This design was run with modified .lib files in place of the original ASAP7 PDK's. Gate delays, capacitances and power were changed (see the excerpt below), so these are not the results of the original ASAP7. The PDK's .lef, .gds and wire RC files are unchanged.

File: src/rtl/audio_voice_scheduler.sv
// audio_voice_scheduler: after SRAM init, each begin_lookup scans a snapshot of
// the key mask and maps pressed keys onto audio channels. Each mapping is an
// ld_addr pulse, SRAM_LAT wait cycles, then an ld_sound pulse. Leftover channels
// are loaded with silence (sound_num 4'hF).
// Optional feature: define AUDIO_SCHED_RR_EN to rotate the scan start point
// after an overflowing scan, so high-index keys are not starved.
module audio_voice_scheduler #(
    parameter int unsigned NUM_KEYS = 12,
    parameter int unsigned NUM_CH   = 4,
    parameter int unsigned SRAM_LAT = 2
) (
    input  logic                Clk,
    input  logic                Reset_n,
    input  logic                Start,
    input  logic                INIT_FINISH,
    input  logic                begin_lookup,
    input  logic [NUM_KEYS-1:0] key_mask,
    output logic                INIT,
    output logic [NUM_CH-1:0]   ld_addr,
    output logic [NUM_CH-1:0]   ld_sound,
    output logic [3:0]          sound_num,
    output logic                busy,
    output logic                done,
    output logic                overflow,
    output logic                lookup_drop
);

    localparam int unsigned CH_W  = $clog2(NUM_CH + 1);
    localparam int unsigned KW    = 4;
    localparam int unsigned LAT_W = 3;

    typedef enum logic [3:0] {
        WAIT_START, SEND_INIT, WAIT_ACK, STANDBY,
        CHECK, ISSUE, WAIT_SRAM, LOAD, FILL, DONE
    } state_t;

    state_t              state_q, state_d;
    logic [KW-1:0]       k_q, k_d, k_step;
    logic [CH_W-1:0]     ch_q, ch_d;
    logic [NUM_KEYS-1:0] snap_q, snap_d;
    logic [LAT_W-1:0]    lat_q, lat_d;
    logic                ovf_d;
    logic                pressed, all_vis, adv;
    logic                init_d, busy_d, done_d;
    logic [NUM_CH-1:0]   ld_addr_d, ld_sound_d;
    logic [3:0]          sound_num_d;
`ifdef AUDIO_SCHED_RR_EN
    logic [KW-1:0]       vis_q, vis_d;
    logic [KW-1:0]       rr_base_q, rr_base_d;
`endif

    // Drop indication is tied to the request itself, so it is flagged in the same cycle
    assign lookup_drop = begin_lookup & busy;

    // Next-state, counter and registered-output decode
    always_comb begin
        state_d   = state_q;
        k_d       = k_q;
        ch_d      = ch_q;
        snap_d    = snap_q;
        lat_d     = lat_q;
        ovf_d     = overflow;
        adv       = 1'b0;
        pressed   = 1'b0;
`ifdef AUDIO_SCHED_RR_EN
        vis_d     = vis_q;
        rr_base_d = rr_base_q;
        k_step    = (k_q == KW'(NUM_KEYS - 1)) ? '0 : k_q + KW'(1);
        all_vis   = (vis_q == KW'(NUM_KEYS));
`else
        k_step    = k_q + KW'(1);
        all_vis   = (k_q == KW'(NUM_KEYS));
`endif
        // key index k maps to the MSB-first bit of the snapshot
        for (int i = 0; i < NUM_KEYS; i++) begin
            if (k_q == KW'(i)) pressed = snap_q[NUM_KEYS-1-i];
        end

        unique case (state_q)
            WAIT_START: if (Start) state_d = SEND_INIT;
            SEND_INIT:  state_d = WAIT_ACK;
            WAIT_ACK:   if (INIT_FINISH) state_d = STANDBY;
            STANDBY: begin
                if (begin_lookup) begin
                    state_d = CHECK;
                    snap_d  = key_mask;
                    ch_d    = '0;
                    ovf_d   = 1'b0;
`ifdef AUDIO_SCHED_RR_EN
                    k_d     = rr_base_q;
                    vis_d   = '0;
`else
                    k_d     = '0;
`endif
                end
            end
            CHECK: begin
                if (all_vis) begin
                    state_d = (ch_q < CH_W'(NUM_CH)) ? FILL : DONE;
                end else if (pressed && (ch_q == CH_W'(NUM_CH))) begin
                    ovf_d   = 1'b1;
                    state_d = DONE;
                end else if (pressed) begin
                    state_d = ISSUE;
                end else begin
                    adv = 1'b1;
                end
            end
            ISSUE: begin
                lat_d   = '0;
                state_d = WAIT_SRAM;
            end
            WAIT_SRAM: begin
                if (lat_q == LAT_W'(SRAM_LAT - 1)) state_d = LOAD;
                else                               lat_d   = lat_q + LAT_W'(1);
            end
            LOAD: begin
                ch_d    = ch_q + CH_W'(1);
                adv     = 1'b1;
                state_d = CHECK;
            end
            FILL: begin
                ch_d = ch_q + CH_W'(1);
                if (ch_q == CH_W'(NUM_CH - 1)) state_d = DONE;
            end
            DONE: begin
`ifdef AUDIO_SCHED_RR_EN
                // k still points at the first pressed key that found no channel
                if (overflow) rr_base_d = k_q;
`endif
                state_d = STANDBY;
            end
            default: state_d = WAIT_START;
        endcase

        if (adv) begin
            k_d = k_step;
`ifdef AUDIO_SCHED_RR_EN
            vis_d = vis_q + KW'(1);
`endif
        end

        // Outputs are decoded from the next state so they register alongside it
        init_d = (state_d == SEND_INIT);
        done_d = (state_d == DONE);
        busy_d = (state_d == CHECK) || (state_d == ISSUE) || (state_d == WAIT_SRAM) ||
                 (state_d == LOAD) || (state_d == FILL) || (state_d == DONE);
        for (int i = 0; i < NUM_CH; i++) begin
            ld_addr_d[i]  = (state_d == ISSUE) && (ch_d == CH_W'(i));
            ld_sound_d[i] = ((state_d == LOAD) || (state_d == FILL)) && (ch_d == CH_W'(i));
        end
        sound_num_d = ((state_d == ISSUE) || (state_d == WAIT_SRAM) || (state_d == LOAD))
                      ? k_d : 4'hF;
    end

    // State, counters and output registers with synchronous reset
    always_ff @(posedge Clk) begin
        if (!Reset_n) begin
            state_q   <= WAIT_START;
            k_q       <= '0;
            ch_q      <= '0;
            snap_q    <= '0;
            lat_q     <= '0;
            overflow  <= 1'b0;
            INIT      <= 1'b0;
            busy      <= 1'b0;
            done      <= 1'b0;
            ld_addr   <= '0;
            ld_sound  <= '0;
            sound_num <= 4'hF;
`ifdef AUDIO_SCHED_RR_EN
            vis_q     <= '0;
            rr_base_q <= '0;
`endif
        end else begin
            state_q   <= state_d;
            k_q       <= k_d;
            ch_q      <= ch_d;
            snap_q    <= snap_d;
            lat_q     <= lat_d;
            overflow  <= ovf_d;
            INIT      <= init_d;
            busy      <= busy_d;
            done      <= done_d;
            ld_addr   <= ld_addr_d;
            ld_sound  <= ld_sound_d;
            sound_num <= sound_num_d;
`ifdef AUDIO_SCHED_RR_EN
            vis_q     <= vis_d;
            rr_base_q <= rr_base_d;
`endif
        end
    end

endmodule

File: config.mk
export PLATFORM = asap7
export DESIGN_NAME = audio_voice_scheduler
export DESIGN_NICKNAME = d
export VERILOG_FILES = /design/src/rtl/audio_voice_scheduler.sv
export SDC_FILE = /design/constraint.sdc
export NUM_CORES = 1
export LEC_CHECK = 0
export ABC_AREA = 1
export BC_NLDM_LIB_FILES = /design/modified/asap7sc7p5t_AO_RVT_FF_nldm_211120.lib /design/modified/asap7sc7p5t_INVBUF_RVT_FF_nldm_220122.lib /design/modified/asap7sc7p5t_OA_RVT_FF_nldm_211120.lib /design/modified/asap7sc7p5t_SIMPLE_RVT_FF_nldm_211120.lib /design/modified/asap7sc7p5t_SEQ_RVT_FF_nldm_220123.lib
export BUFFER_PORTS_ARGS = -buffer_cell BUFx3_ASAP7_75t_R
export CORE_UTILIZATION = 25
export CORNER = BC
export CTS_BUF_LIST = BUFx16f_ASAP7_75t_R
export DETAILED_ROUTE_END_ITERATION = 8
export GPL_ROUTABILITY_DRIVEN = 0
export SYNTH_ARGS = -nofsm -noshare
export SYNTH_HDL_FRONTEND = slang
export SYNTH_SLANG_ARGS = --single-unit
File: constraint.sdc
# times in ps, capacitances in fF
create_clock -name Clk -period 120 [get_ports Clk]
set_clock_uncertainty 10 [all_clocks]
set_input_delay 18 -clock Clk [delete_from_list [all_inputs] [get_ports Clk]]
set_output_delay 18 -clock Clk [all_outputs]
set_load 3 [all_outputs]
File: asap7_excerpts/config.mk
# From asap7/config.mk (excerpt)
# The design's config.mk overrides what is set with ?=.
export DONT_USE_CELLS          = *x1p*_ASAP7* *xp*_ASAP7*
export DONT_USE_CELLS          += SDF* ICG*
export PLACE_DENSITY ?= 0.60
export MIN_ROUTING_LAYER       ?= M2
export MIN_CLK_ROUTING_LAYER   ?= M4
export MAX_ROUTING_LAYER       ?= M7
File: asap7_excerpts/tech.lef
# From asap7/lef/asap7_tech_1x_201209.lef (excerpt)
LAYER M1
  TYPE ROUTING ;
  DIRECTION VERTICAL ;
  PITCH 0.036 ;
  WIDTH 0.018 ;
END M1
LAYER M2
  TYPE ROUTING ;
  DIRECTION HORIZONTAL ;
  WIDTH 0.018 ;
  PITCH 0.045 0.036 ;
END M2
LAYER M3
  TYPE ROUTING ;
  DIRECTION VERTICAL ;
  PITCH 0.036 ;
  WIDTH 0.018 ;
END M3
LAYER M4
  TYPE ROUTING ;
  DIRECTION HORIZONTAL ;
  PITCH 0.048 ;
  WIDTH 0.024 ;
END M4
LAYER M5
  TYPE ROUTING ;
  DIRECTION VERTICAL ;
  PITCH 0.048 ;
  WIDTH 0.024 ;
END M5
LAYER M6
  TYPE ROUTING ;
  DIRECTION HORIZONTAL ;
  PITCH 0.064 ;
  WIDTH 0.032 ;
END M6
LAYER M7
  TYPE ROUTING ;
  DIRECTION VERTICAL ;
  PITCH 0.064 ;
  WIDTH 0.032 ;
  TYPE ROUTING ;
  DIRECTION VERTICAL ;
END M7
# From asap7/lef/asap7sc7p5t_28_R_1x_220121a.lef (excerpt)
SITE asap7sc7p5t
  CLASS CORE ;
  SIZE 0.054 BY 0.270 ;
END asap7sc7p5t
File: asap7_excerpts/setRC.tcl
# From asap7/setRC.tcl (excerpt)
# kohm/um and fF/um, for estimates until the routed wires are extracted.
set_layer_rc -layer M2 -resistance 4.62311E-02 -capacitance 1.84542E-01
set_layer_rc -layer M3 -resistance 3.63251E-02 -capacitance 1.53955E-01
set_layer_rc -layer M4 -resistance 2.03083E-02 -capacitance 1.89434E-01
set_layer_rc -layer M5 -resistance 1.93005E-02 -capacitance 1.71593E-01
set_layer_rc -layer M6 -resistance 1.18619E-02 -capacitance 1.76146E-01
set_layer_rc -layer M7 -resistance 1.25311E-02 -capacitance 1.47030E-01
set_wire_rc -signal -resistance 3.23151E-02 -capacitance 1.73323E-01
set_wire_rc -clock -resistance 5.13971E-02 -capacitance 1.44549E-01
File: asap7_excerpts/modified/cells.lib
/* Modified .lib (not the original ASAP7 values) */
/* An excerpt, not the whole library; the values are the modified ones that the flow read. Cells:
   for some kinds of gate, the type with the most total area after synthesis of run 1. Some cells of
   the worst setup path after layout of run 1 are included. Some of that path's arcs have their
   delay table, with only the index points near the path's slews and loads. Of an arc's conditions,
   only those that set its delay on the path are kept. The other tables are samples, cut to their
   first index points. All files have the units and conditions of the first. Other cells, attributes
   and tables are omitted. */
/* /design/modified/asap7sc7p5t_AO_RVT_FF_nldm_211120.lib (modified) */
library (asap7sc7p5t_AO_RVT_FF_nldm_211120) {
  delay_model : table_lookup;
  capacitive_load_unit (1,ff);
  leakage_power_unit : "1pW";
  time_unit : "1ps";
  voltage_unit : "1V";
  nom_voltage : 0.77;
  lu_table_template (delay_template_7x7_x1) {
    variable_1 : input_net_transition;
    variable_2 : total_output_net_capacitance;
  }
  cell (AOI21x1_ASAP7_75t_R) {
    area : 0.11664;
    leakage_power () {
      value : 37.1646;
    }
    pin (Y) {
      direction : output;
      function : "(!A1 * !B) + (!A2 * !B)";
      timing () {
        related_pin : "A2";
        timing_sense : negative_unate;
        timing_type : combinational;
        cell_fall (delay_template_7x7_x1) {
          index_1 ("10, 20");
          index_2 ("1.44, 2.88, 5.76, 11.52");
          values ( \
            "5.70341, 7.67338, 11.543, 19.2344", \
            "6.73142, 8.91629, 12.909, 20.6091" \
          );
        }
      }
    }
    pin (A1) {
      direction : input;
      capacitance : 1.07862;
    }
    pin (A2) {
      direction : input;
      capacitance : 0.9481;
    }
    pin (B) {
      direction : input;
      capacitance : 1.08021;
    }
  }
}
/* /design/modified/asap7sc7p5t_INVBUF_RVT_FF_nldm_220122.lib (modified) */
library (asap7sc7p5t_INVBUF_RVT_FF_nldm_211120) {
  lu_table_template (delay_template_7x7_x1) {
    variable_1 : input_net_transition;
    variable_2 : total_output_net_capacitance;
  }
  power_lut_template (power_template_7x7_x1) {
    variable_1 : input_transition_time;
    variable_2 : total_output_net_capacitance;
  }
  cell (BUFx6f_ASAP7_75t_R) {
    area : 0.1458;
    leakage_power () {
      value : 221.791;
    }
    pin (Y) {
      direction : output;
      function : "A";
      timing () {
        related_pin : "A";
        timing_sense : positive_unate;
        timing_type : combinational;
        cell_fall (delay_template_7x7_x1) {
          index_1 ("10, 20");
          index_2 ("2.88, 5.76");
          values ( \
            "11.7613, 13.186", \
            "14.4677, 15.9145" \
          );
        }
      }
    }
    pin (A) {
      direction : input;
      capacitance : 1.15985;
    }
  }
  cell (INVx1_ASAP7_75t_R) {
    area : 0.04374;
    leakage_power () {
      value : 16.9604;
    }
    pin (Y) {
      direction : output;
      function : "!A";
      timing () {
        related_pin : "A";
        timing_sense : negative_unate;
        timing_type : combinational;
        cell_rise (delay_template_7x7_x1) {
          index_1 ("5, 10");
          index_2 ("0.72, 1.44");
          values ( \
            "2.77995, 3.83699", \
            "3.57106, 4.7371" \
          );
        }
      }
      internal_power () {
        related_pin : "A";
        rise_power (power_template_7x7_x1) {
          index_1 ("5, 10, 20");
          index_2 ("0.72, 1.44");
          values ( \
            "0.188898, 0.194547", \
            "0.181876, 0.185276", \
            "0.184329, 0.185658" \
          );
        }
      }
    }
    pin (A) {
      direction : input;
      capacitance : 0.799948;
    }
  }
}
/* /design/modified/asap7sc7p5t_OA_RVT_FF_nldm_211120.lib (modified) */
library (asap7sc7p5t_OA_RVT_FF_nldm_211120) {
  lu_table_template (delay_template_7x7_x1) {
    variable_1 : input_net_transition;
    variable_2 : total_output_net_capacitance;
  }
  cell (OAI21x1_ASAP7_75t_R) {
    area : 0.11664;
    leakage_power () {
      value : 56.7763;
    }
    pin (Y) {
      direction : output;
      function : "(!A1 * !A2) + (!B)";
      timing () {
        related_pin : "A2";
        timing_sense : negative_unate;
        timing_type : combinational;
        cell_rise (delay_template_7x7_x1) {
          index_1 ("5, 10");
          index_2 ("0.72, 1.44, 2.88, 5.76, 11.52");
          values ( \
            "4.11614, 5.13022, 7.12481, 11.084, 18.9688", \
            "4.75035, 5.77881, 7.78226, 11.7472, 19.6435" \
          );
        }
      }
      timing () {
        related_pin : "B";
        timing_sense : negative_unate;
        timing_type : combinational;
        when : "(!A1 * A2)";
        cell_fall (delay_template_7x7_x1) {
          index_1 ("10, 20, 40");
          index_2 ("1.44, 2.88, 5.76");
          values ( \
            "5.05832, 6.64076, 9.80851", \
            "6.33901, 8.22604, 11.4411", \
            "7.9954, 10.4528, 14.4824" \
          );
        }
      }
    }
    pin (A1) {
      direction : input;
      capacitance : 1.5738;
    }
    pin (A2) {
      direction : input;
      capacitance : 1.37023;
    }
    pin (B) {
      direction : input;
      capacitance : 1.75119;
    }
  }
}
/* /design/modified/asap7sc7p5t_SIMPLE_RVT_FF_nldm_211120.lib (modified) */
library (asap7sc7p5t_SIMPLE_RVT_FF_nldm_250407) {
  lu_table_template (delay_template_7x7) {
    variable_1 : input_net_transition;
    variable_2 : total_output_net_capacitance;
  }
  power_lut_template (power_template_7x7) {
    variable_1 : input_transition_time;
    variable_2 : total_output_net_capacitance;
  }
  cell (AND2x2_ASAP7_75t_R) {
    area : 0.08748;
    cell_leakage_power : 71.2838;
    leakage_power () {
      value : 71.2838;
    }
    pin (Y) {
      direction : output;
      function : "(A * B)";
      timing () {
        related_pin : "A";
        timing_sense : positive_unate;
        timing_type : combinational;
        cell_rise (delay_template_7x7) {
          index_1 ("5, 10");
          index_2 ("1.44, 2.88");
          values ( \
            "12.6074, 14.7662", \
            "13.4489, 15.6056" \
          );
        }
      }
    }
    pin (A) {
      direction : input;
      capacitance : 0.605114;
    }
    pin (B) {
      direction : input;
      capacitance : 0.617402;
    }
  }
  cell (NAND2x1_ASAP7_75t_R) {
    area : 0.08748;
    cell_leakage_power : 64.2601;
    leakage_power () {
      value : 64.2601;
    }
    pin (Y) {
      direction : output;
      function : "(!A) + (!B)";
      timing () {
        related_pin : "A";
        timing_sense : negative_unate;
        timing_type : combinational;
        cell_rise (delay_template_7x7) {
          index_1 ("5, 10, 20");
          index_2 ("0.72, 1.44");
          values ( \
            "5.50601, 6.92761", \
            "6.66973, 8.09982", \
            "8.72895, 10.4305" \
          );
        }
      }
    }
    pin (A) {
      direction : input;
      capacitance : 1.33794;
    }
    pin (B) {
      direction : input;
      capacitance : 1.33988;
    }
  }
  cell (NOR2x1_ASAP7_75t_R) {
    area : 0.08748;
    cell_leakage_power : 33.4872;
    leakage_power () {
      value : 33.4872;
    }
    pin (Y) {
      direction : output;
      function : "(!A * !B)";
      timing () {
        related_pin : "A";
        timing_sense : negative_unate;
        timing_type : combinational;
        cell_rise (delay_template_7x7) {
          index_1 ("20, 40");
          index_2 ("0.72, 1.44");
          values ( \
            "6.39271, 7.94462", \
            "7.80166, 9.71117" \
          );
        }
      }
      internal_power () {
        related_pin : "B";
        rise_power (power_template_7x7) {
          index_1 ("5, 10");
          index_2 ("0.72, 1.44, 2.88");
          values ( \
            "0.466222, 0.476996, 0.485662", \
            "0.454242, 0.463178, 0.474953" \
          );
        }
      }
    }
    pin (A) {
      direction : input;
      capacitance : 1.23107;
    }
    pin (B) {
      direction : input;
      capacitance : 1.24773;
    }
  }
  cell (OR2x2_ASAP7_75t_R) {
    area : 0.08748;
    pin (Y) {
      direction : output;
      function : "(A) + (B)";
      timing () {
        related_pin : "B";
        timing_sense : positive_unate;
        timing_type : combinational;
        cell_fall (delay_template_7x7) {
          index_1 ("5, 10");
          index_2 ("1.44, 2.88");
          values ( \
            "8.27475, 9.52287", \
            "9.03501, 10.2853" \
          );
        }
      }
    }
    pin (A) {
      direction : input;
      capacitance : 0.568378;
    }
    pin (B) {
      direction : input;
      capacitance : 0.566322;
    }
  }
  cell (OR4x1_ASAP7_75t_R) {
    area : 0.10206;
    cell_leakage_power : 34.145;
    leakage_power () {
      value : 34.145;
    }
    pin (Y) {
      direction : output;
      function : "(A) + (B) + (C) + (D)";
    }
    pin (A) {
      direction : input;
      capacitance : 0.650361;
    }
    pin (B) {
      direction : input;
      capacitance : 0.607509;
    }
    pin (C) {
      direction : input;
      capacitance : 0.606211;
    }
    pin (D) {
      direction : input;
      capacitance : 0.624139;
    }
  }
  cell (XOR2x2_ASAP7_75t_R) {
    area : 0.16038;
    cell_leakage_power : 67.8196;
    leakage_power () {
      value : 67.8196;
    }
    pin (Y) {
      direction : output;
      function : "(A * !B) + (!A * B)";
      timing () {
        related_pin : "A";
        timing_sense : non_unate;
        timing_type : combinational;
        cell_rise (delay_template_7x7) {
          index_1 ("5, 10, 20");
          index_2 ("1.44, 2.88");
          values ( \
            "12.2049, 13.5708", \
            "12.9801, 14.3483", \
            "14.3284, 15.6977" \
          );
        }
      }
    }
    pin (A) {
      direction : input;
      capacitance : 1.1452;
    }
    pin (B) {
      direction : input;
      capacitance : 1.244;
    }
  }
}
/* /design/modified/asap7sc7p5t_SEQ_RVT_FF_nldm_220123.lib (modified) */
library (asap7sc7p5t_SEQ_RVT_FF_nldm_220123) {
  lu_table_template (delay_template_7x7) {
    variable_1 : input_net_transition;
    variable_2 : total_output_net_capacitance;
  }
  power_lut_template (passive_power_template_7x1) {
    variable_1 : input_transition_time;
  }
  cell (DFFHQNx1_ASAP7_75t_R) {
    area : 0.2916;
    leakage_power () {
      value : 66.3071;
    }
    pin (QN) {
      direction : output;
      function : "IQN";
    }
    pin (CLK) {
      direction : input;
      capacitance : 0.54811;
      internal_power () {
        when : "(!D * !QN)";
        fall_power (passive_power_template_7x1) {
          index_1 ("5, 10");
          values ( \
            "0.883225, 0.876096" \
          );
        }
      }
    }
    pin (D) {
      direction : input;
      capacitance : 0.652417;
    }
    ff (IQN,IQNN) {
      clocked_on : "CLK";
      next_state : "!D";
    }
  }
  cell (DFFHQNx2_ASAP7_75t_R) {
    area : 0.30618;
    pin (QN) {
      direction : output;
      function : "IQN";
      timing () {
        related_pin : "CLK";
        timing_sense : non_unate;
        timing_type : rising_edge;
        cell_fall (delay_template_7x7) {
          index_1 ("5, 10");
          index_2 ("1.44, 2.88, 5.76");
          values ( \
            "20.3532, 22.4371, 25.7634", \
            "21.1414, 23.224, 26.5512" \
          );
        }
      }
    }
    pin (CLK) {
      direction : input;
      capacitance : 0.548057;
    }
    pin (D) {
      direction : input;
      capacitance : 0.652631;
    }
    ff (IQN,IQNN) {
      clocked_on : "CLK";
      next_state : "!D";
    }
  }
}
The following results are with the modified .lib, not the original.
# ---- Word level (Yosys, flattened, before mapping)
# Cells that the tools add are included.
dict set report word_totals {
  register_bits 42
  out_inout_bits 17
  word_cells 119
  inputBits 17
}
dict set report classes {
  addsub 3
  bitwise_logic 1
  reduce_logical 27
  n_mux 37
  n_lt_le_gt_ge 1
  n_eq_ne 38
}
# op n
set op_table {}
lappend op_table {{$eq 4x3->1 const B} 12}
lappend op_table {{$mux 4} 11}
lappend op_table {{$pmux 4 s10} 1}
lappend op_table {{$eq 4x4->1 const B} 9}
lappend op_table {{$mux 1} 19}
lappend op_table {{$eq 4x2->1 const B} 4}
lappend op_table {{$eq 4x1->1 const B} 3}
lappend op_table {{$pmux 3 s2} 2}
lappend op_table {{$eq 3x2->1 const B} 3}
lappend op_table {{$logic_and 1x1->1} 9}
lappend op_table {{$logic_not 4->1} 2}
lappend op_table {{$logic_or 1x1->1} 8}
lappend op_table {{$ne 2x2->1 const B} 4}
lappend op_table {{$add 3x1->3 const B} 2}
lappend op_table {{$eq 3x1->1 const B} 2}
lappend op_table {{$mux 3} 2}
lappend op_table {{$reduce_and 2->1} 3}
lappend op_table {{$add 4x1->4 const B} 1}
lappend op_table {{$pmux 1 s2} 2}
lappend op_table {{$reduce_and 4->1} 1}
lappend op_table {{$reduce_bool 2->1} 2}
lappend op_table {{$eq 3x3->1 const B} 1}
lappend op_table {{$logic_not 3->1} 1}
lappend op_table {{$lt 3x3->1 const B} 1}
lappend op_table {{other kinds (2)} 2}

# ---- Longest topological paths before layout
# Gate-level depths: netlist of run 1.
dict set report logic_depth {
  ltp_word 23
  mapped_depth 13
  depth_no_buf 12
}

# ---- Worst setup path before layout of run 1
# OpenSTA, ideal clock, no wires.
dict set report synth_timing {
  path_type {reg2reg}
  from {register k_q[0]}
  to {register ld_addr[1]}
  path_buffers 3
  setup_ps 7.7
  setup_slack_ps -11.7
  stages_incl_launch_ff 12
  period_less_slack_ps 131.7
  required_time_ps 102.3
  arrival_ps 113.9
  cell_sequence {DFFHQNx1 -> BUFx6f -> BUFx12f -> AOI21x1 -> OA21x2 -> OAI21x1 -> OAI21x1 -> OA21x2 -> NOR2x2 -> OR2x2 -> BUFx6f -> NOR3x1}
}
dict set report synth_between {
  elab_chain_cells 19
  word_cells_on_any_way 32
  classes_between {eq/ne: 13; mux: 16; reduce/logical: 3}
}
# element line_no
set synth_rtl {}
lappend synth_rtl {{start: declaration} 38} ;# logic [KW-1:0] k_q, k_d, k_step;
lappend synth_rtl {{start signal: assignment} 177} ;# k_q <= k_d;
lappend synth_rtl {{$logic_not 4->1} 76} ;# if (k_q == KW'(i)) pressed = snap_q[NUM_KEYS-1-i];
lappend synth_rtl {{$mux 1 (12 in series)} 76}
lappend synth_rtl {{$mux 4 / $logic_and 1x1->1 (equally long branches)} {103, 100}}
lappend synth_rtl {{$mux 4} 100} ;# end else if (pressed && (ch_q == CH_W'(NUM_CH))) begin
lappend synth_rtl {{$mux 4 *} 98} ;# if (all_vis) begin
lappend synth_rtl {{$pmux 4 s10 *} 79} ;# unique case (state_q)
lappend synth_rtl {{$eq 4x3->1 *} 149} ;# ld_addr_d[i] = (state_d == ISSUE) && (ch_d == CH_W'(i));
lappend synth_rtl {{$logic_and 1x1->1 *} 149}
lappend synth_rtl {{end signal: assignment} 185} ;# ld_addr <= ld_addr_d;
lappend synth_rtl {{end: declaration} 19} ;# output logic [NUM_CH-1:0] ld_addr,
# Every way passes the cells marked *; elsewhere a longest branch is shown, timed or not.
# A chain may end at the register's enable or synchronous reset.

# ---- Final worst setup path of run 1
dict set report layout_timing {
  from {register k_q[0]}
  to {register ld_sound[0]}
}
dict set report layout_between {
  elab_chain_cells 20
  word_cells_on_any_way 34
  classes_between {eq/ne: 14; mux: 16; reduce/logical: 4}
}
# element line_no
set layout_rtl {}
lappend layout_rtl {{$logic_not 4->1} 76}
lappend layout_rtl {{$mux 1 (12 in series)} 76}
lappend layout_rtl {{$mux 4 / $logic_and 1x1->1 (equally long branches)} {103, 100}}
lappend layout_rtl {{$mux 4} 100}
lappend layout_rtl {{$mux 4 *} 98}
lappend layout_rtl {{$pmux 4 s10 *} 79}
lappend layout_rtl {{$eq 4x3->1 / $eq 4x4->1 (equally long branches)} 150} ;# ld_sound_d[i] = ((state_d == LOAD) || (state_d == FILL)) && (ch_d == CH_W'(i));
lappend layout_rtl {{$logic_or 1x1->1 *} 150}
lappend layout_rtl {{$logic_and 1x1->1 *} 150}
lappend layout_rtl {{end signal: assignment} 186} ;# ld_sound <= ld_sound_d;
lappend layout_rtl {{end: declaration} 20} ;# output logic [NUM_CH-1:0] ld_sound,
# Marks and branches as above.

# ---- Use of the excerpt's cells after synthesis of run 1
# cell n area_um2
set synth_cell_usage {}
lappend synth_cell_usage {DFFHQNx1 42 12.247}
lappend synth_cell_usage {NOR2x1 36 3.149}
lappend synth_cell_usage {INVx1 51 2.231}
lappend synth_cell_usage {OAI21x1 18 2.100}
lappend synth_cell_usage {NAND2x1 18 1.575}
lappend synth_cell_usage {AOI21x1 9 1.050}
lappend synth_cell_usage {OR4x1 8 0.816}
lappend synth_cell_usage {BUFx6f 4 0.583}
lappend synth_cell_usage {AND2x2 6 0.525}
lappend synth_cell_usage {XOR2x2 3 0.481}
lappend synth_cell_usage {OR2x2 4 0.350}
lappend synth_cell_usage {{types not in the excerpt (19)} 73 7.757}
lappend synth_cell_usage {{all cells} 272 32.863}

# ---- Worst setup path after layout of run 1, arc by arc
# Extracted parasitics: loads include the wires, and delays are computed at the effective capacitance, not at the whole load.
dict set report layout_path_start {
  path_type {reg2reg}
  launch_clk_at_ps 27.0
}
# cell arc edge_in_out wire_delay_in_ps input_slew_ps output_load_fF cell_delay_ps out_arrival_ps
set layout_path_arcs {}
lappend layout_path_arcs {DFFHQNx2 {CLK to QN} {rise to fall} 0.0 7.6 4.75 24.8 51.8}
lappend layout_path_arcs {BUFx6f {A to Y} {fall to fall} 0.3 14.1 2.97 12.9 65.0}
lappend layout_path_arcs {OAI21x1 {A2 to Y} {fall to rise} 0.2 5.4 1.31 5.0 70.2}
lappend layout_path_arcs {NOR2x1 {B to Y} {rise to fall} 0.1 8.0 1.58 5.8 76.1}
lappend layout_path_arcs {OAI21x1 {A1 to Y} {fall to rise} 0.1 8.1 2.71 7.4 83.5}
lappend layout_path_arcs {OAI21x1 {B to Y} {rise to fall} 0.2 11.6 2.87 6.8 90.5}
lappend layout_path_arcs {OR2x2 {B to Y} {fall to fall} 0.2 9.7 2.15 9.5 100.2}
lappend layout_path_arcs {OAI21x1 {A2 to Y} {fall to rise} 0.2 5.2 2.72 6.9 107.2}
lappend layout_path_arcs {NOR2x1 {B to Y} {rise to fall} 0.2 11.9 1.45 6.2 113.6}
lappend layout_path_arcs {OAI21x1 {A2 to Y} {fall to rise} 0.1 7.4 3.71 8.3 122.0}
lappend layout_path_arcs {AOI21x1 {A2 to Y} {rise to fall} 0.8 15.4 5.44 11.5 134.3}
lappend layout_path_arcs {NOR2x1 {A to Y} {fall to rise} 0.4 20.9 0.70 6.4 141.2}
dict set report layout_path_end {
  arrival_ps 141.2
  required_time_ps 131.3
  setup_slack_ps -9.9
}

The following results are with the modified .lib, not the original.
==> tab_implementation.tex, run 1 <==
\begin{tabular}{lr}
\hline
Metric & Value \\
\hline
\multicolumn{2}{l}{\textbf{Worst setup path}} \\
Endpoint of the lowest-slack register-to-register path & ld\_sound[0] \\
Cell chain of the critical path & BUFx6f > OAI21x1 > NOR2x1 > OAI21x1 > OAI21x1 > OR2x2 > OAI21x1 > NOR2x1 > OAI21x1 > AOI21x1 > NOR2x1 \\
Family of cells with the greatest summed delay on the critical path & compound AO/OA/AOI/OAI gates \\
Critical path depth in cells & 11 \\
Crit path arrival time & 141 ps \\
Cell occurring most often along the worst timing path & OAI21x1\_ASAP7\_75t\_R \\
Largest stage delay on the critical path & 25 ps \\
Worst reg2reg setup slack & -10 ps \\
Largest driver fanout on the critical path & 4 \\
Sort of element at the end of the critical path & register \\
Combined buffer and inverter count along the critical path & 1 \\
Number of cell instances on the worst register-to-register path & 11 \\
Critical path startpoint category & register \\
Slowest stage cell on the critical path & DFFHQNx2\_ASAP7\_75t\_R \\
Class of the most critical setup path & reg -> reg \\
Worst EP required & 131 ps \\
Reg-to-reg critical path startpoint & k\_q[0] \\
\multicolumn{2}{l}{\textbf{Run}} \\
Maximum capacitance violations & 0 \\
\multicolumn{2}{l}{\textbf{CTS}} \\
TritonCTS clock tree & done \\
CTS root buffer & BUFx16f\_ASAP7\_75t\_R \\
Source-to-sink clock delay at the later pin of the worst-skew pair & 28 ps \\
Maximum level of the CTS H-tree & 2 \\
Number of buffers inserted during clock tree synthesis & 5 \\
CTS sink count & 42 \\
Bufs on Longest Clock Path & 2 \\
Clock Pin Slew Worst Setup and Hold Paths & 9 ps \\
\multicolumn{2}{l}{\textbf{Synth}} \\
Share of the yosys chip area belonging to registers & 37.3\% \\
Yosys warns & 1 \\
Net Count, Synth & 289 \\
Synth top area cells & DFFHQNx1\_ASAP7\_75t\_R (37\%), NOR2x1\_ASAP7\_75t\_R (9.6\%), INVx1\_ASAP7\_75t\_R (6.8\%) \\
Average cell area after synthesis & 0.121 µm² \\
Synth async-reset ratio & 0\% \\
Yosys cell types & 30 \\
Most frequent cells after synthesis & INVx1\_ASAP7\_75t\_R (51), DFFHQNx1\_ASAP7\_75t\_R (42), NOR2x1\_ASAP7\_75t\_R (36), OA21x2\_ASAP7\_75t\_R (20) \\
Cell area after synthesis & 32.9 µm² \\
Most common cell in the synthesized netlist & INVx1\_ASAP7\_75t\_R \\
Flip-flop cell with the highest count after synthesis & DFFHQNx1\_ASAP7\_75t\_R \\
Cells after synthesis & 272 \\
Area share of the largest cell type after synthesis & 37.3\% \\
FF+latch count, synth & 42 \\
Cell taking the most area after synthesis & DFFHQNx1\_ASAP7\_75t\_R \\
\multicolumn{2}{l}{\textbf{STA}} \\
Fin Setup TNS & -145 ps \\
Final hold slack & 4.44 ps \\
Final number of hold-violating endpoints & 0 \\
Clock period minus worst slack & 130 ps \\
Smallest setup slack after layout & -9.86 ps \\
Total setup violations reported at the end of the flow & 19 \\
Maximum clock frequency & 7.70 GHz \\
Max-slew headroom at the worst pin & 86.7\% \\
Unrepaired setup endpoints after global routing & yes \\
Transition time at the pin with the least slew margin & 42.4 ps \\
Part of the cycle the worst path needs & 108\% \\
Max-slew violation count & 0 \\
\multicolumn{2}{l}{\textbf{Die}} \\
Height of the chip & 13.5 µm \\
Number of rows created at floorplan & 42 \\
Initial cell density of the core & 25.4\% \\
I/O pin total & 34 \\
Die Area & 181 µm² \\
Area of the core & 129 µm² \\
Horizontal die dimension & 13.5 µm \\
\multicolumn{2}{l}{\textbf{Hold path}} \\
Number of cells traversed by the worst hold path & 5 \\
HP Class & in -> reg \\
Min-Delay Endpoint & INIT \\
Startpoint of the lowest-slack hold path & Start \\
\multicolumn{2}{l}{\textbf{Final layout}} \\
Area occupied by registers & 12.3 µm² \\
Area taken by multi-input logic gates & 17.1 µm² \\
Number of nets in the layout & 368 \\
Antenna diode count & 0 \\
Number of non-filler instances in the completed layout & 436 \\
Number of inserted filler cells in the final layout & 629 \\
Syn-to-layout area delta & 34.6\% \\
Layout cell share with drive strength beyond 1 & 43.8\% \\
Design Area, Final & 44.2 µm² \\
\multicolumn{2}{l}{\textbf{Global route}} \\
Total grt overflow & 0 \\
First-pass GRT wire length & 966 µm \\
Via count of the first global-routing pass & 2221 \\
Global routing usage summed across all routing layers & 4.14\% \\
Largest net degree at the start of global routing & 24 \\
\multicolumn{2}{l}{\textbf{Outcome}} \\
Result of the run & finished with violations \\
Violated checks & negative setup slack \\
\multicolumn{2}{l}{\textbf{Power}} \\
Leakage Power & 21.6 nW \\
Cell area power density & 34800 nW/µm² \\
IR Drop Worst-Case VDD & 0.0101 V \\
Total power & 1.54 mW \\
\multicolumn{2}{l}{\textbf{Detailed routing}} \\
Routed Antenna Nets & 0 \\
Length of the first detailed-routing pass in iterations & 4 \\
Drt total wl & 584 µm \\
Post-DR wirelength/cell & 1.34 µm \\
Overall via count from detail\_route & 2261 \\
Drt via density & 5.19 \\
DRC marker count from the first detailed-route iteration & 20 \\
DRC violations left & 0 \\
\multicolumn{2}{l}{\textbf{Place}} \\
Number of I/O port buffers & 33 \\
Placed cell area & 40.6 µm² \\
Post-Place Cells & 414 \\
Detail Placement HPWL & 463 µm \\
\hline
\end{tabular}
## report_power, final
| part | internal, mW | switching (mW) | total [mW] |
|---|---|---|---|
| combinational | 0.0928 | 0.100 | 0.193 |
| clock | 0.439 | 0.223 | 0.662 |
| sequential | 0.670 | 0.0136 | 0.684 |
## worst register-to-register path, stage by stage (launching register included)
cell and delay (ps):
DFFHQNx2_ASAP7_75t_R 25, BUFx6f_ASAP7_75t_R 13, OAI21x1_ASAP7_75t_R 5, NOR2x1_ASAP7_75t_R 6
OAI21x1_ASAP7_75t_R 7, OAI21x1_ASAP7_75t_R 7, OR2x2_ASAP7_75t_R 10, OAI21x1_ASAP7_75t_R 7
NOR2x1_ASAP7_75t_R 6, OAI21x1_ASAP7_75t_R 8, AOI21x1_ASAP7_75t_R 12, NOR2x1_ASAP7_75t_R 7
## stage by stage
| stage | setup WS, ps | utilization, % |
|---|---|---|
| final | -9.86 | 34.2 |
| after global routing | -14.3 | 34.2 |
| after CTS | -11.2 | 33.7 |
| after detailed placement | -13.0 | 31.4 |
| after global placement | -11.9 | 31.4 |
| after floorplan | -10.6 | - |
## logic make-up (layout without fill, tap and decap cells)
logic type / after synthesis / count (layout) / share of synthesized area (%)
AND/OR/NAND/NOR: 92 / 92 / 27.2
buffers and inverters: 70 / 150 / 12.2
AO/OA/AOI/OAI: 65 / 65 / 21.9
flip-flops: 42 / 42 / 37.3
XOR/XNOR: 3 / 3 / 1.46
## routing by layer
metal | wire, µm | track usage [%]
M2 | 260 | 9.43
M3 | 275 | 8.00
M4 | 33 | 1.66
M5 | 14 | 1.08
M6 | 0 | 0
M7 | 0 | 0
## placed cells by master (no fill, tap or decap)
cell                  synthesis  final
NAND2x2_ASAP7_75t_R           0      2
DFFHQNx2_ASAP7_75t_R          0      4
BUFx12f_ASAP7_75t_R           1      1
AND3x4_ASAP7_75t_R            0      2
BUFx6f_ASAP7_75t_R            4      6
AOI211x1_ASAP7_75t_R          1      1
NAND2x1_ASAP7_75t_R          18     16
AO21x2_ASAP7_75t_R            1      1
OR4x2_ASAP7_75t_R             0      1
OAI22x1_ASAP7_75t_R           1      1
NOR3x2_ASAP7_75t_R            1      1
NOR2x1_ASAP7_75t_R           36     34
INVx1_ASAP7_75t_R            51     50
OR3x1_ASAP7_75t_R             6      6
BUFx2_ASAP7_75t_R             7     13
BUFx16f_ASAP7_75t_R           0      6
AO32x1_ASAP7_75t_R            2      2
OAI21x1_ASAP7_75t_R          18     18
NOR3x1_ASAP7_75t_R            6      6
DFFHQNx1_ASAP7_75t_R         42     38
OA21x2_ASAP7_75t_R           20     20
INVx2_ASAP7_75t_R             6      9
OR5x1_ASAP7_75t_R             1      1
AOI21x1_ASAP7_75t_R           9      9
AND3x1_ASAP7_75t_R            3      2
NOR2x2_ASAP7_75t_R            1      3
OR2x2_ASAP7_75t_R             4      4
AND4x1_ASAP7_75t_R            1      1
XOR2x2_ASAP7_75t_R            3      3
OA211x2_ASAP7_75t_R           7      7
AO21x1_ASAP7_75t_R            6      6
OR4x1_ASAP7_75t_R             8      7
BUFx3_ASAP7_75t_R             1     65
AND2x2_ASAP7_75t_R            6      6
## worst max path at each step
stage	start	endpoint	slack, ps
2_1_floorplan	k_q[0]	ld_addr[0]	-11
3_3_place_gp	k_q[0]	ld_sound[3]	-12
3_5_place_dp	k_q[0]	ld_sound[1]	-13
4_1_cts	k_q[0]	ld_sound[1]	-11
5_1_grt	k_q[0]	ld_sound[3]	-14
6_report	k_q[0]	ld_sound[0]	-10
## cell type report
| cell class | instances | share of cell area (%) |
|---|---|---|
| Multi-Input combinational cell | 160 | 38.6 |
| Clock buffer | 6 | 4.35 |
| Tap cell | 84 | 5.54 |
| Timing Repair Buffer | 85 | 17.6 |
| Inverter | 57 | 5.87 |
| Sequential cell | 42 | 27.8 |
| Clock inverter | 2 | 0.264 |
## state kept, by name, indices dropped and copies added (netlist names)
signal     cells
done           1
state_q        4
busy           1
ld_addr        4
snap_q        12
k_q            4
ch_q           3
lat_q          3
sound_num      4
INIT           1
overflow       1
ld_sound       4
## repair_timing
action,CTS,global route
pin swaps,5,6
hold buffers,13,0
resized for setup,2,10
hold endpoints to repair,13,0
endpoints found under the setup margin,20,28
setup buffers,0,1
Note: power is estimated with default switching activity, not from simulation.
==> run 2, diff against run 1 <==
SLEW_MARGIN = 30   (was unset)
clock period = 143 ps   (was 120 ps; I/O delays follow)
The following results are with the modified .lib, not the original.
==> run 2 against run 1 <==
  * The flow now finishes without violations
  * Global-route usage shrank 0.16 points
  * Worst setup slack gained 17 ps
  * Count of clock-buffer cells in the layout grew 1
  * Fmax shrank 4.5%
  * Clock power shrank 7.6%
  * Combinational power shrank 28%
  * Largest cell class unchanged
  * Largest power group is now the clock network
==> tab_implementation.tex, run 2 (same netlist as run 1, synthesis figures left out) <==
\begin{tabular}{lr}
\hline
Metric & Value \\
\hline
\multicolumn{2}{l}{\textbf{Final layout}} \\
Design Area, Final & 40.6 µm² (was 44.2 µm²) \\
Area occupied by registers & 12.2 µm² (was 12.3 µm²) \\
Layout cell share with drive strength beyond 1 & 34.0\% (was 43.8\%) \\
Number of inserted filler cells in the final layout & 589 (was 629) \\
Area taken by multi-input logic gates & 16.6 µm² (was 17.1 µm²) \\
Number of flip-flops in the largest register & 12 (unchanged) \\
Register with the most flip-flops & snap\_q (unchanged) \\
Number of non-filler instances in the completed layout & 402 (was 436) \\
Final cell utilization of the core & 31.4\% (was 34.2\%) \\
Most common library cell in the layout ignoring fill and taps & INVx1\_ASAP7\_75t\_R (was BUFx3\_ASAP7\_75t\_R) \\
Syn-to-layout area delta & 23.5\% (was 34.6\%) \\
Number of nets in the layout & 334 (was 368) \\
Most frequent cells in the layout & INVx1\_ASAP7\_75t\_R (52), DFFHQNx1\_ASAP7\_75t\_R (42), BUFx3\_ASAP7\_75t\_R (38) (was BUFx3\_ASAP7\_75t\_R (65), INVx1\_ASAP7\_75t\_R (50), DFFHQNx1\_ASAP7\_75t\_R (38)) \\
Antenna diode count & 0 (unchanged) \\
\multicolumn{2}{l}{\textbf{Hold path}} \\
HP Class & in -> reg (unchanged) \\
Number of cells traversed by the worst hold path & 3 (was 5) \\
\multicolumn{2}{l}{\textbf{Detailed routing}} \\
Routed Antenna Nets & 0 (unchanged) \\
Overall via count from detail\_route & 2201 (was 2261) \\
Drt via density & 5.48 (was 5.19) \\
Length of the first detailed-routing pass in iterations & 2 (was 4) \\
Post-DR wirelength/cell & 1.41 µm (was 1.34 µm) \\
Drt total wl & 566 µm (was 584 µm) \\
DRC marker count from the first detailed-route iteration & 28 (was 20) \\
DRC violations left & 0 (unchanged) \\
\multicolumn{2}{l}{\textbf{Worst setup path}} \\
Critical path startpoint category & register (unchanged) \\
Crit path arrival time & 148 ps (was 141 ps) \\
Worst EP required & 155 ps (was 131 ps) \\
Class of the most critical setup path & reg -> reg (unchanged) \\
Cell chain of the critical path & INVx1 > OAI21x1 > NOR2x1 > OAI21x1 > OAI21x1 > OR2x2 > OAI21x1 > NOR2x1 > OAI21x1 > NOR2x1 > OAI21x1 (was BUFx6f > OAI21x1 > NOR2x1 > OAI21x1 > OAI21x1 > OR2x2 > OAI21x1 > NOR2x1 > OAI21x1 > AOI21x1 > NOR2x1) \\
Largest driver fanout on the critical path & 7 (was 4) \\
Sort of element at the end of the critical path & register (unchanged) \\
Slowest stage cell on the critical path & DFFHQNx1\_ASAP7\_75t\_R (was DFFHQNx2\_ASAP7\_75t\_R) \\
Largest stage delay on the critical path & 31 ps (was 25 ps) \\
Number of cell instances on the worst register-to-register path & 11 (unchanged) \\
Cell occurring most often along the worst timing path & OAI21x1\_ASAP7\_75t\_R (unchanged) \\
\multicolumn{2}{l}{\textbf{STA}} \\
Fin Setup TNS & 0 ps (was -145 ps) \\
Total setup violations reported at the end of the flow & 0 (was 19) \\
Smallest setup slack after layout & 7.09 ps (was -9.86 ps) \\
Max-slew headroom at the worst pin & 85.2\% (was 86.7\%) \\
Unrepaired setup endpoints after global routing & no (was yes) \\
Final number of hold-violating endpoints & 0 (unchanged) \\
Final hold slack & 0.315 ps (was 4.44 ps) \\
Part of the cycle the worst path needs & 95.0\% (was 108\%) \\
Max-slew violation count & 0 (unchanged) \\
Maximum clock frequency & 7.36 GHz (was 7.70 GHz) \\
Clock period minus worst slack & 136 ps (was 130 ps) \\
Transition time at the pin with the least slew margin & 47.4 ps (was 42.4 ps) \\
\multicolumn{2}{l}{\textbf{CTS}} \\
Bufs on Longest Clock Path & 2 (unchanged) \\
CTS root buffer & BUFx16f\_ASAP7\_75t\_R (unchanged) \\
Maximum level of the CTS H-tree & 2 (unchanged) \\
Post-CTS repair timing setup buffer count & 0 (unchanged) \\
TritonCTS clock tree & done (unchanged) \\
Hold buffer count at cts & 7 (was 13) \\
Source-to-sink clock delay at the later pin of the worst-skew pair & 28 ps (about the same) \\
Clock Pin Slew Worst Setup and Hold Paths & 9 ps (about the same) \\
CTS-repair resized insts & 0 (was 2) \\
CTS sink count & 42 (unchanged) \\
Number of buffers inserted during clock tree synthesis & 5 (unchanged) \\
\multicolumn{2}{l}{\textbf{Global route}} \\
Total grt overflow & 0 (unchanged) \\
First-pass GRT wire length & 935 µm (was 966 µm) \\
Largest net degree at the start of global routing & 24 (unchanged) \\
Via count of the first global-routing pass & 2154 (was 2221) \\
Global routing usage summed across all routing layers & 3.98\% (was 4.14\%) \\
\multicolumn{2}{l}{\textbf{Power}} \\
Net switching component of the power & 0.276 mW (was 0.337 mW) \\
IR Drop Worst-Case VDD & 0.00694 V (was 0.0101 V) \\
Switching part of the total & 20.9\% (was 21.9\%) \\
Total power & 1.32 mW (was 1.54 mW) \\
Internal power & 1.04 mW (was 1.20 mW) \\
Cell area power density & 32500 nW/µm² (was 34800 nW/µm²) \\
Power share of the clock group & 46.3\% (was 43.0\%) \\
Sequential fraction of design power & 43.2\% (was 44.4\%) \\
Combinational fraction of design power & 10.5\% (was 12.6\%) \\
Leakage Power & 17.1 nW (was 21.6 nW) \\
\multicolumn{2}{l}{\textbf{Place}} \\
Detail Placement HPWL & 451 µm (was 463 µm) \\
Post-Place Cells & 383 (was 414) \\
Number of I/O port buffers & 33 (unchanged) \\
Placed cell area & 37.5 µm² (was 40.6 µm²) \\
Worst-case setup slack after placement & 8.28 ps (was -13.0 ps) \\
\multicolumn{2}{l}{\textbf{Die}} \\
I/O pin total & 34 (unchanged) \\
Die Area & 181 µm² (unchanged) \\
Height of the chip & 13.5 µm (unchanged) \\
Number of rows created at floorplan & 42 (unchanged) \\
Area of the core & 129 µm² (unchanged) \\
Initial cell density of the core & 25.4\% (unchanged) \\
Horizontal die dimension & 13.5 µm (unchanged) \\
\multicolumn{2}{l}{\textbf{Outcome}} \\
Result of the run & completed (was finished with violations) \\
\multicolumn{2}{l}{\textbf{Run}} \\
Maximum capacitance violations & 0 (unchanged) \\
\hline
\end{tabular}
run 2: layout make-up:
type / instances / share of cell area [%]
clock buffer: 7 / 5.53
inverter: 57 / 6.36
timing repair buffer: 51 / 10.9
tap: 84 / 6.04
multi-input combinational: 160 / 40.9
clock inverter: 1 / 0.108
sequential: 42 / 30.2
run 2: final timing paths:
check	slack, ps	startpoint	endpoint
worst max register to register	7	k_q[1]	sound_num[2]
worst max-delay path	7	k_q[1]	sound_num[2]
worst min-delay path	0.3	key_mask[1]	snap_q[1]
worst min register to register	14	snap_q[3]	snap_q[3]
run 2: critical path: cells and delay by family (launching register included):
| kind | cells | cell delay [ps] |
|---|---|---|
| compound gates | 6 | 39 |
| buf+inv | 1 | 9 |
| simple gates | 4 | 37 |
| flops | 1 | 31 |
run 2: power groups by stage:
stage / clock network [mW] / registers (mW) / logic [mW]
2_1_floorplan: 0 / 0.580 / 0.122
3_3_place_gp: 0 / 0.583 / 0.132
3_5_place_dp: 0 / 0.583 / 0.133
4_1_cts: 0.616 / 0.571 / 0.137
5_1_grt: 0.629 / 0.569 / 0.144
6_report: 0.612 / 0.569 / 0.138
run 2: routing by layer:
metal | track usage (%) | vias up | routed length (µm)
M7 | 0 | - | 0
M6 | 0 | 0 | 0
M4 | 1.79 | 18 | 48
M2 | 8.58 | 1148 | 233
M3 | 8.04 | 85 | 271
M1 | - | 950 | -
M5 | 0.946 | 0 | 12
==> run 3, diff against run 2 <==
CORE_UTILIZATION = 55   (was 25)
PLACE_DENSITY = 0.78   (was unset)
The following results are with the modified .lib, not the original.
==> run 3 against run 2 <==
  * Core utilization rose by 36 points
  * Count of clock-buffer cells in the layout fell by 2
  * Worst setup slack improved by 0.93 ps
  * Via count rose by 0.77%
  * Register-to-register slack barely moved
  * Hold slack improved by 0.67 ps
==> tab_implementation.tex, run 3 (same netlist as run 1, synthesis figures left out) <==
\begin{tabular}{lr}
\hline
Metric & Value \\
\hline
\multicolumn{2}{l}{\textbf{Place}} \\
Detail Placement HPWL & 403 µm (was 451 µm) \\
Post-Place Cells & 355 (was 383) \\
Number of I/O port buffers & 33 (unchanged) \\
\multicolumn{2}{l}{\textbf{Detailed routing}} \\
DRC marker count from the first detailed-route iteration & 20 (was 28) \\
DRC violations left & 0 (unchanged) \\
Routed Antenna Nets & 0 (unchanged) \\
Length of the first detailed-routing pass in iterations & 3 (was 2) \\
Overall via count from detail\_route & 2218 (was 2201) \\
Drt via density & 5.99 (was 5.48) \\
Drt total wl & 520 µm (was 566 µm) \\
Post-DR wirelength/cell & 1.41 µm (about the same) \\
\multicolumn{2}{l}{\textbf{Die}} \\
Area of the core & 58.0 µm² (was 129 µm²) \\
I/O pin total & 34 (unchanged) \\
Height of the chip & 9.73 µm (was 13.5 µm) \\
Initial cell density of the core & 56.7\% (was 25.4\%) \\
Die Area & 94.7 µm² (was 181 µm²) \\
Number of rows created at floorplan & 28 (was 42) \\
Horizontal die dimension & 9.73 µm (was 13.5 µm) \\
\multicolumn{2}{l}{\textbf{STA}} \\
Fin Setup TNS & 0 ps (unchanged) \\
Part of the cycle the worst path needs & 94.4\% (was 95.0\%) \\
Clock period minus worst slack & 135 ps (was 136 ps) \\
Max-slew violation count & 0 (unchanged) \\
Unrepaired setup endpoints after global routing & no (unchanged) \\
Transition time at the pin with the least slew margin & 49.0 ps (was 47.4 ps) \\
Max-slew headroom at the worst pin & 84.7\% (was 85.2\%) \\
Total setup violations reported at the end of the flow & 0 (unchanged) \\
Final number of hold-violating endpoints & 0 (unchanged) \\
Maximum clock frequency & 7.41 GHz (was 7.36 GHz) \\
\multicolumn{2}{l}{\textbf{Global route}} \\
Via count of the first global-routing pass & 2158 (was 2154) \\
Total grt overflow & 0 (unchanged) \\
First-pass GRT wire length & 906 µm (was 935 µm) \\
Global routing usage summed across all routing layers & 7.24\% (was 3.98\%) \\
Largest net degree at the start of global routing & 24 (unchanged) \\
\multicolumn{2}{l}{\textbf{CTS}} \\
Number of buffers inserted during clock tree synthesis & 5 (unchanged) \\
TritonCTS clock tree & done (unchanged) \\
CTS-repair resized insts & 0 (unchanged) \\
Bufs on Longest Clock Path & 2 (unchanged) \\
CTS sink count & 42 (unchanged) \\
Post-CTS repair timing setup buffer count & 0 (unchanged) \\
Source-to-sink clock delay at the later pin of the worst-skew pair & 28 ps (about the same) \\
Maximum level of the CTS H-tree & 2 (unchanged) \\
CTS root buffer & BUFx16f\_ASAP7\_75t\_R (unchanged) \\
Clock Pin Slew Worst Setup and Hold Paths & 9 ps (about the same) \\
\multicolumn{2}{l}{\textbf{Final layout}} \\
Number of flip-flops in the largest register & 12 (unchanged) \\
Antenna diode count & 0 (unchanged) \\
Most common library cell in the layout ignoring fill and taps & INVx1\_ASAP7\_75t\_R (unchanged) \\
Most frequent cells in the layout & INVx1\_ASAP7\_75t\_R (53), DFFHQNx1\_ASAP7\_75t\_R (42), BUFx3\_ASAP7\_75t\_R (39) (was INVx1\_ASAP7\_75t\_R (52), DFFHQNx1\_ASAP7\_75t\_R (42), BUFx3\_ASAP7\_75t\_R (38)) \\
Syn-to-layout area delta & 18.3\% (was 23.5\%) \\
Final cell utilization of the core & 67.1\% (was 31.4\%) \\
Number of nets in the layout & 330 (was 334) \\
Number of non-filler instances in the completed layout & 370 (was 402) \\
Register with the most flip-flops & snap\_q (unchanged) \\
Layout cell share with drive strength beyond 1 & 32.8\% (was 34.0\%) \\
\multicolumn{2}{l}{\textbf{Worst setup path}} \\
Worst EP required & 157 ps (was 155 ps) \\
Class of the most critical setup path & reg -> reg (unchanged) \\
Crit path arrival time & 149 ps (was 148 ps) \\
Critical path startpoint category & register (unchanged) \\
Sort of element at the end of the critical path & register (unchanged) \\
Largest driver fanout on the critical path & 9 (was 7) \\
\multicolumn{2}{l}{\textbf{Hold path}} \\
HP Class & in -> reg (unchanged) \\
\multicolumn{2}{l}{\textbf{Power}} \\
IR Drop Worst-Case VDD & 0.00833 V (was 0.00694 V) \\
Cell area power density & 30700 nW/µm² (was 32500 nW/µm²) \\
Leakage Power & 16.3 nW (was 17.1 nW) \\
\multicolumn{2}{l}{\textbf{Outcome}} \\
Result of the run & completed (unchanged) \\
\multicolumn{2}{l}{\textbf{Run}} \\
Maximum capacitance violations & 0 (unchanged) \\
\hline
\end{tabular}
[run 3: critical path: stages, from the launching register on]
cell                  delay (ps)
DFFHQNx1_ASAP7_75t_R          23
BUFx6f_ASAP7_75t_R            16
OAI21x1_ASAP7_75t_R            6
NOR2x1_ASAP7_75t_R             6
OAI21x1_ASAP7_75t_R            7
OAI21x1_ASAP7_75t_R            7
OR2x2_ASAP7_75t_R             10
OAI21x1_ASAP7_75t_R            7
NOR2x1_ASAP7_75t_R             9
NOR2x1_ASAP7_75t_R            16
NOR3x1_ASAP7_75t_R            11
[run 3: what timing repair did]
action | 4_1_cts | 5_1_grt
hold buffers | 7 | 0
setup endpoints to repair | 0 | 0
hold endpoints to repair | 7 | 0
[run 3: cell type report]
cell class	count	area (µm²)
clock buffer	5	1.60
clock inverter	3	0.146
fill	335	19.1
inverter	57	2.58
multi-input combinational	160	16.6
sequential	42	12.2
tap	56	1.63
timing repair buffer	47	4.07
[run 3: report_power, final]
group	internal (mW)	switching, mW
registers	0.561	0.00959
logic	0.0584	0.0782
clock network	0.309	0.177
[run 3: metal layers]
layer	global-route usage, %	part of all wire (%)	wire (µm)	up-vias
M1	-	-	-	942
M2	15.8	41	211	1148
M3	14.2	48	250	98
M4	1.90	6.2	32	30
M5	3.30	5.0	26	0
M6	0	0	0	0
M7	0	0	0	-
[run 3: worst paths after layout]
| check | start | to | slack, ps | cells past startpoint |
|---|---|---|---|---|
| worst max-delay path | k_q[0] | ld_addr[0] | 8 | 10 |
| worst min-delay path | key_mask[8] | snap_q[8] | 1 | 3 |
| worst min register to register | snap_q[3] | snap_q[3] | 14 | 2 |
| worst max register to register | k_q[0] | ld_addr[0] | 8 | 10 |
[run 3: stage by stage]
stage	setup slack (ps)	hold slack, ps	cell area, µm²	total power, mW
detailed placement	7.92	13.6	36.6	0.715
floorplan	11.3	12.9	32.9	0.702
CTS	8.96	1.13	38.9	1.20
finish	8.02	0.984	38.9	1.19
global placement	7.92	13.5	36.6	0.714
global route	2.75	1.08	38.9	1.22
